**src/rtl/fft_pkg.sv**
```systemverilog
// Shared definitions for the FFT output path.
//   N, W, AW : transform length, sample width, sample address width
//   state_e  : serializer controller states
//   bitrev   : AW-bit address bit reversal (also used by the FFT core address generator)
package fft_pkg;

  localparam int unsigned N  = 64;
  localparam int unsigned W  = 16;
  localparam int unsigned AW = 6;

  typedef enum logic [1:0] {
    IDLE  = 2'd0,
    FILL  = 2'd1,
    DRAIN = 2'd2
  } state_e;

  function automatic logic [AW-1:0] bitrev(input logic [AW-1:0] a);
    logic [AW-1:0] r;
    r = '0;
    for (int unsigned i = 0; i < AW; i++) begin
      r[i] = a[AW-1-i];
    end
    return r;
  endfunction

endpackage

```
**src/rtl/fft_sample_buf.sv**
```systemverilog
// Sample buffer for the FFT output serializer.
// N x 2W register file, no reset (contents are don't-care until written).
//   clk                      : rising-edge clock
//   we                       : write enable for both lanes
//   wr_pair                  : beat index k; lane0 -> addr 2k, lane1 -> addr 2k+1
//   wr_re0/wr_im0            : lane0 sample
//   wr_re1/wr_im1            : lane1 sample
//   rd_addr                  : combinational read address
//   rd_re/rd_im              : sample at rd_addr
module fft_sample_buf
  import fft_pkg::*;
#(
  parameter int unsigned N  = fft_pkg::N,
  parameter int unsigned W  = fft_pkg::W,
  parameter int unsigned AW = fft_pkg::AW
) (
  input  logic          clk,
  input  logic          we,
  input  logic [AW-2:0] wr_pair,
  input  logic [W-1:0]  wr_re0,
  input  logic [W-1:0]  wr_im0,
  input  logic [W-1:0]  wr_re1,
  input  logic [W-1:0]  wr_im1,
  input  logic [AW-1:0] rd_addr,
  output logic [W-1:0]  rd_re,
  output logic [W-1:0]  rd_im
);

  logic [W-1:0] mem_re [N];
  logic [W-1:0] mem_im [N];

  always_ff @(posedge clk) begin
    if (we) begin
      mem_re[{wr_pair, 1'b0}] <= wr_re0;
      mem_im[{wr_pair, 1'b0}] <= wr_im0;
      mem_re[{wr_pair, 1'b1}] <= wr_re1;
      mem_im[{wr_pair, 1'b1}] <= wr_im1;
    end
  end

  always_comb begin
    rd_re = mem_re[rd_addr];
    rd_im = mem_im[rd_addr];
  end

endmodule

```
**src/rtl/fft_out_serializer.sv**
```systemverilog
// FFT output serializer: captures one burst of N/2 dual-lane beats from the FFT core
// and replays the N samples one per cycle over valid/ready.
//   clk, nrst                : clock, asynchronous active-high reset
//   in_valid, in_re0/im0,
//   in_re1/im1               : FFT beat (samples 2k and 2k+1), no backpressure
//   out_valid, out_ready     : serial handshake
//   out_re, out_im, out_idx  : serial sample and its frequency index
//   out_last                 : marks index N-1
//   busy                     : capturing or replaying a burst
//   overflow                 : sticky, a beat arrived while replaying
// Build option: BITREV_EN reads the buffer at bitrev(drain counter) so a
// bit-reversed-order core produces natural-order output.
module fft_out_serializer
  import fft_pkg::*;
#(
  parameter int unsigned N  = fft_pkg::N,
  parameter int unsigned W  = fft_pkg::W,
  parameter int unsigned AW = fft_pkg::AW
) (
  input  logic          clk,
  input  logic          nrst,
  input  logic          in_valid,
  input  logic [W-1:0]  in_re0,
  input  logic [W-1:0]  in_im0,
  input  logic [W-1:0]  in_re1,
  input  logic [W-1:0]  in_im1,
  output logic          out_valid,
  input  logic          out_ready,
  output logic [W-1:0]  out_re,
  output logic [W-1:0]  out_im,
  output logic [AW-1:0] out_idx,
  output logic          out_last,
  output logic          busy,
  output logic          overflow
);

  localparam logic [AW-2:0] FILL_LAST  = '1;
  localparam logic [AW-1:0] DRAIN_LAST = '1;

  state_e        state_q,     state_d;
  logic [AW-2:0] fill_cnt_q,  fill_cnt_d;
  logic [AW-1:0] drain_cnt_q, drain_cnt_d;
  logic          overflow_q,  overflow_d;

  logic          wr_en;
  logic [AW-1:0] rd_addr;
  logic [W-1:0]  rd_re;
  logic [W-1:0]  rd_im;

  // Every beat outside DRAIN is taken; in IDLE the fill counter is zero so the
  // first beat lands at addresses 0/1.
  assign wr_en = in_valid && (state_q != DRAIN);

  always_comb begin
`ifdef BITREV_EN
    rd_addr = bitrev(drain_cnt_q);
`else
    rd_addr = drain_cnt_q;
`endif
  end

  fft_sample_buf #(
    .N  (N),
    .W  (W),
    .AW (AW)
  ) u_buf (
    .clk     (clk),
    .we      (wr_en),
    .wr_pair (fill_cnt_q),
    .wr_re0  (in_re0),
    .wr_im0  (in_im0),
    .wr_re1  (in_re1),
    .wr_im1  (in_im1),
    .rd_addr (rd_addr),
    .rd_re   (rd_re),
    .rd_im   (rd_im)
  );

  always_ff @(posedge clk or posedge nrst) begin
    if (nrst) begin
      state_q     <= IDLE;
      fill_cnt_q  <= '0;
      drain_cnt_q <= '0;
      overflow_q  <= 1'b0;
    end else begin
      state_q     <= state_d;
      fill_cnt_q  <= fill_cnt_d;
      drain_cnt_q <= drain_cnt_d;
      overflow_q  <= overflow_d;
    end
  end

  always_comb begin
    state_d     = state_q;
    fill_cnt_d  = fill_cnt_q;
    drain_cnt_d = drain_cnt_q;
    overflow_d  = overflow_q;
    unique case (state_q)
      IDLE: begin
        if (in_valid) begin
          fill_cnt_d = (AW-1)'(1);
          state_d    = FILL;
        end
      end
      FILL: begin
        if (in_valid) begin
          if (fill_cnt_q == FILL_LAST) begin
            fill_cnt_d = '0;
            state_d    = DRAIN;
          end else begin
            fill_cnt_d = fill_cnt_q + 1'b1;
          end
        end
      end
      DRAIN: begin
        // out_valid is 1 throughout DRAIN, so out_ready alone is the handshake.
        if (in_valid) begin
          overflow_d = 1'b1;
        end
        if (out_ready) begin
          if (drain_cnt_q == DRAIN_LAST) begin
            drain_cnt_d = '0;
            state_d     = IDLE;
          end else begin
            drain_cnt_d = drain_cnt_q + 1'b1;
          end
        end
      end
      default: begin
        state_d     = IDLE;
        fill_cnt_d  = '0;
        drain_cnt_d = '0;
      end
    endcase
  end

  always_comb begin
    out_valid = (state_q == DRAIN);
    out_last  = out_valid && (drain_cnt_q == DRAIN_LAST);
    out_idx   = drain_cnt_q;
    out_re    = out_valid ? rd_re : '0;
    out_im    = out_valid ? rd_im : '0;
    busy      = (state_q != IDLE);
    overflow  = overflow_q;
  end

endmodule
```
**config.mk**
```make
export PLATFORM = ihp-sg13g2
export DESIGN_NAME = fft_out_serializer
export DESIGN_NICKNAME = d
export VERILOG_FILES = /design/src/rtl/fft_pkg.sv /design/src/rtl/fft_sample_buf.sv /design/src/rtl/fft_out_serializer.sv
export SDC_FILE = /design/constraint.sdc
export NUM_CORES = 2
export LEC_CHECK = 0
export ABC_CLOCK_PERIOD_IN_PS = 1650
export BUFFER_PORTS_ARGS = -buffer_cell sg13g2_buf_1
export CAP_MARGIN = 20
export CORE_ASPECT_RATIO = 1.5
export CORE_MARGIN = 20
export CORE_UTILIZATION = 55
export DETAILED_ROUTE_END_ITERATION = 12
export GPL_ROUTABILITY_DRIVEN = 1
export GPL_TIMING_DRIVEN = 0
export HOLD_SLACK_MARGIN = 0.12
export PLACE_DENSITY = 0.74
export SYNTH_ARGS = -nofsm -noshare
export SYNTH_HDL_FRONTEND = slang
export SYNTH_SLANG_ARGS = --single-unit
```
**constraint.sdc**
```tcl
create_clock -name clk -period 1.65 [get_ports clk]
set_clock_uncertainty 0.15 [all_clocks]
set_input_delay 0.165 -clock clk [delete_from_list [all_inputs] [get_ports clk]]
set_output_delay 0.165 -clock clk [all_outputs]
set_load 0.02 [all_outputs]
```
==> results by group <==
Global routing
  • GR peak layer: Metal2
  • Metal3 Track Usage GR: 0.3050
  • GR Util All Layers: 0.2282
  • GRT overflow: 0
  • Metal4 Track Usage GR: 0.1395
  • Metal2 usage: 0.4938
  • Initial antenna violation count: 16
  • Largest net degree at the start of global routing: 17
  • Number of global-route vias before repair: 67020
  • Global-route wire length before repair: 840.1 mm

CTS
  • CTS buffer count: 339
  • Clk sink count: 2062
  • Clk Latency, worst-skew pair: 0.46 ns
  • Clock Tree Root: buf_16
  • Clock tree buffer depth: 4
  • CTS tree: built
  • H-tree depth: 6
  • Clk slew on worst S/H paths: 0.03 ns

Setup path
  • Critical path cell sequence: buf_2 > buf_2 > and2_1 > buf_1 > and2_1 > a22oi_1 > o21ai_1 > buf_2
  • Reg-to-Reg Start: state_q[0]
  • Critical path class: flip-flop to primary output
  • CP bufs+invs: 4
  • CP Depth: 8
  • Max incr delay on CP: 0.45 ns
  • Crit path top cell by count: buf_2
  • Worst reg-to-reg path cell count: 13
  • Crit path max-delay family: buffers and inverters
  • Setup crit start: out_idx[5]
  • Worst setup EP type: primary output
  • Critical path arrival: 2.65 ns
  • Crit path max fanout: 8
  • Required @ worst endpoint: 1.33 ns
  • CP max stage cell: and2_1
  • Reg-to-Reg End: u_buf.mem_re[9][12]
  • R2R Setup Slk: -1.07 ns
  • Worst setup path end: out_re[5]
  • Crit start category: flip-flop

Timing
  • RSZ-0062 raised after global routing: true
  • Post-route setup slack: -1.315 ns
  • F_max: 337.2 MHz
  • Pins over their fanout limit: 4
  • Worst slew margin: 0.7307
  • Tcrit/Tclk final: 1.797
  • Fin. max-slew vios: 0
  • Crit path time final: 2.965 ns
  • Pin slew with the least headroom to its limit: 0.6751 ns
  • Hold slack final: 0.1638 ns
  • Final Hold Viols: 0
  • Final setup viols: 1974

Route
  • Vias post-DR: 73500
  • DR pass1 iterations: 7
  • WL final: 678.5 mm
  • DR WL/cell: 71.01 microns
  • DR vias/cell: 7.693
  • Metal3 WL: 249.1 mm
  • Metal2 WL: 278.4 mm
  • 1st-iter DRT viols: 10240
  • Final ANT Viol Nets: 0
  • Metal4 wire length: 143.7 mm
  • DR DRC count: 0

Cells and area
  • Layout Nets: 9608
  • Share of layout cells above drive strength 1: 0.1432
  • Area growth syn-to-layout: 29.45%
  • Finished Layout Cells: 9554
  • Fillers: 11830
  • Finished Cell Area: 228400 sq um

Min path
  • Hold Crit Class: flip-flop to flip-flop

Synthesis
  • Syn avg cell area: 28.85 sq um
  • Cell Area, Synth: 176500 sq um
  • Synth warn: 1
  • Most used DFF post-synth: dfrbpq_1
  • Post-synthesis xor/xnor area fraction: 0.00008226
  • Top cells by count, synth: 2113 x mux2_1, 2062 x dfrbpq_1, 522 x mux4_1, 297 x buf_1, 160 x buf_8
  • Post-synth top area cell: dfrbpq_1
  • Most frequent cell after synthesis: mux2_1
  • Sequential-to-total area share from yosys stat: 0.5724
  • Largest cells by area after synthesis: dfrbpq_1 57%, mux2_1 22%, mux4_1 11%
  • Simple-gate share of the synthesized area: 0.01770
  • Yosys cell types: 36
  • Post-synthesis mux area share: 0.3300
  • Top cell type's share of synthesized area: 0.5724
  • Flops & latches, synth: 2062
  • Main combinational cell family by area after synthesis: multiplexers
  • Syn Inst Count: 6116
  • Complex-gate fraction of the synthesized area: 0.01865

Placed design
  • Routability congestion estimate: 0.6192
  • Placement Setup Slack: -3.646 ns
  • I/O Buffers: 43
  • Placed Area: 196800 sq um
  • Dpl cells: 8837
  • HPWL after DPL: 531.5 mm

Die
  • Core area: 318000 sq um
  • Row count: 182
  • Tapcell count: 0
  • I/O pins: 110
  • Full die area: 368700 sq um
  • Chip Width: 502.5 microns
  • Starting Density: 0.5549
  • Die span in y: 733.7 microns

Status
  • Failing checks: max-fanout violations, negative setup slack
  • Run status: finished with violations

Job
  • Max_cap viols: 0

Power and ir drop
  • Cell Pwr Density: 992.7 nW/um^2
  • Lkg Pwr: 7883 nW
  • VDD IR max: 0.02466 V
==> registers in the layout (all words and copies together) (netlist names) <==
register	flops
u_buf.mem_re	1024
out_idx	6
u_buf.mem_im	1024
fill_cnt_q	5
state_q	2
overflow	1
==> placed cells by master, fill, tap and decap left out, types with 20 or more instances in the layout <==
master | netlist | layout
mux4_1 | 522 | 522
buf_16 | 43 | 655
a21oi_2 | 0 | 39
mux2_1 | 2113 | 2097
tiehi | 1 | 2048
a21oi_1 | 89 | 50
dlygate4sd3_1 | 0 | 85
nand3_1 | 36 | 36
a22oi_1 | 129 | 129
a221oi_1 | 20 | 20
buf_2 | 71 | 109
o21ai_1 | 82 | 82
nand2b_1 | 41 | 41
nand2_1 | 100 | 79
nand2_2 | 11 | 32
buf_4 | 151 | 141
buf_1 | 297 | 799
buf_8 | 160 | 314
nor2_1 | 52 | 41
dfrbpq_1 | 2062 | 2057
nor2b_1 | 37 | 32
nor2_2 | 19 | 30
and2_1 | 35 | 30
==> how the worst min path moves through the flow <==
stage,start,cells past startpoint,end
detailed placement,u_buf.mem_im[38][8],1,u_buf.mem_im[38][8]
floorplan,u_buf.mem_im[12][5],1,u_buf.mem_im[12][5]
finish,u_buf.mem_im[23][0],1,u_buf.mem_im[23][0]
global route,in_im1[3],4,u_buf.mem_im[3][3]
global placement,u_buf.mem_im[21][10],1,u_buf.mem_im[21][10]
CTS,in_valid,7,u_buf.mem_im[13][0]
==> cell type report <==
cell class,count,area [sq um],share of cell area
flip-flops and latches,2062,101000,0.4422
multi-input cells,3319,65080,0.2849
repair buffers,1055,18220,0.07975
clock buffers,345,15650,0.06851
tie cells,2048,14860,0.06507
plain buffers,703,13470,0.05898
inverters,12,68.95,0.0003018
diodes,9,48.99,0.0002145
clock inverters,1,7.258,0.00003177
==> stage by stage <==
stage            TNS, ns  power [W]    util
2_1_floorplan  -0.004329     0.1380       -
3_3_place_gp     -156.22     0.1593  0.6029
3_5_place_dp    -1547.44     0.1658  0.6188
4_1_cts          -990.46     0.2201  0.7066
5_1_grt          -802.85     0.2293  0.7182
6_report         -884.37     0.2268  0.7183
==> logic make-up after synthesis <==
logic type,Yosys count
other,1
AO/OA/AOI/OAI,324
multiplexers,2635
buffers and inverters,734
AND/OR/NAND/NOR,359
flip-flops,2062
XOR/XNOR,1
==> layer usage <==
metal   up-vias  share of wire
Metal5        -          0.011
Metal4      744           0.21
Metal3     6474           0.37
Metal2    36590           0.41
Metal1    29690              -
==> repair_timing <==
item	4_1_cts	5_1_grt
hold buffers	84	1
pin swaps	117	125
setup endpoints to repair	2000	1978
resized for setup	1042	295
endpoints found under the hold margin	769	2
setup buffers	181	125
==> power by group <==
part / total [W] / internal [W] / switching, W
clock: 0.0467 / 0.0305 / 0.0163
sequential: 0.105 / 0.0968 / 0.00819
combinational: 0.0750 / 0.0392 / 0.0358
total: 0.227 / 0.166 / 0.0603
(Power assumes the default switching activity.)
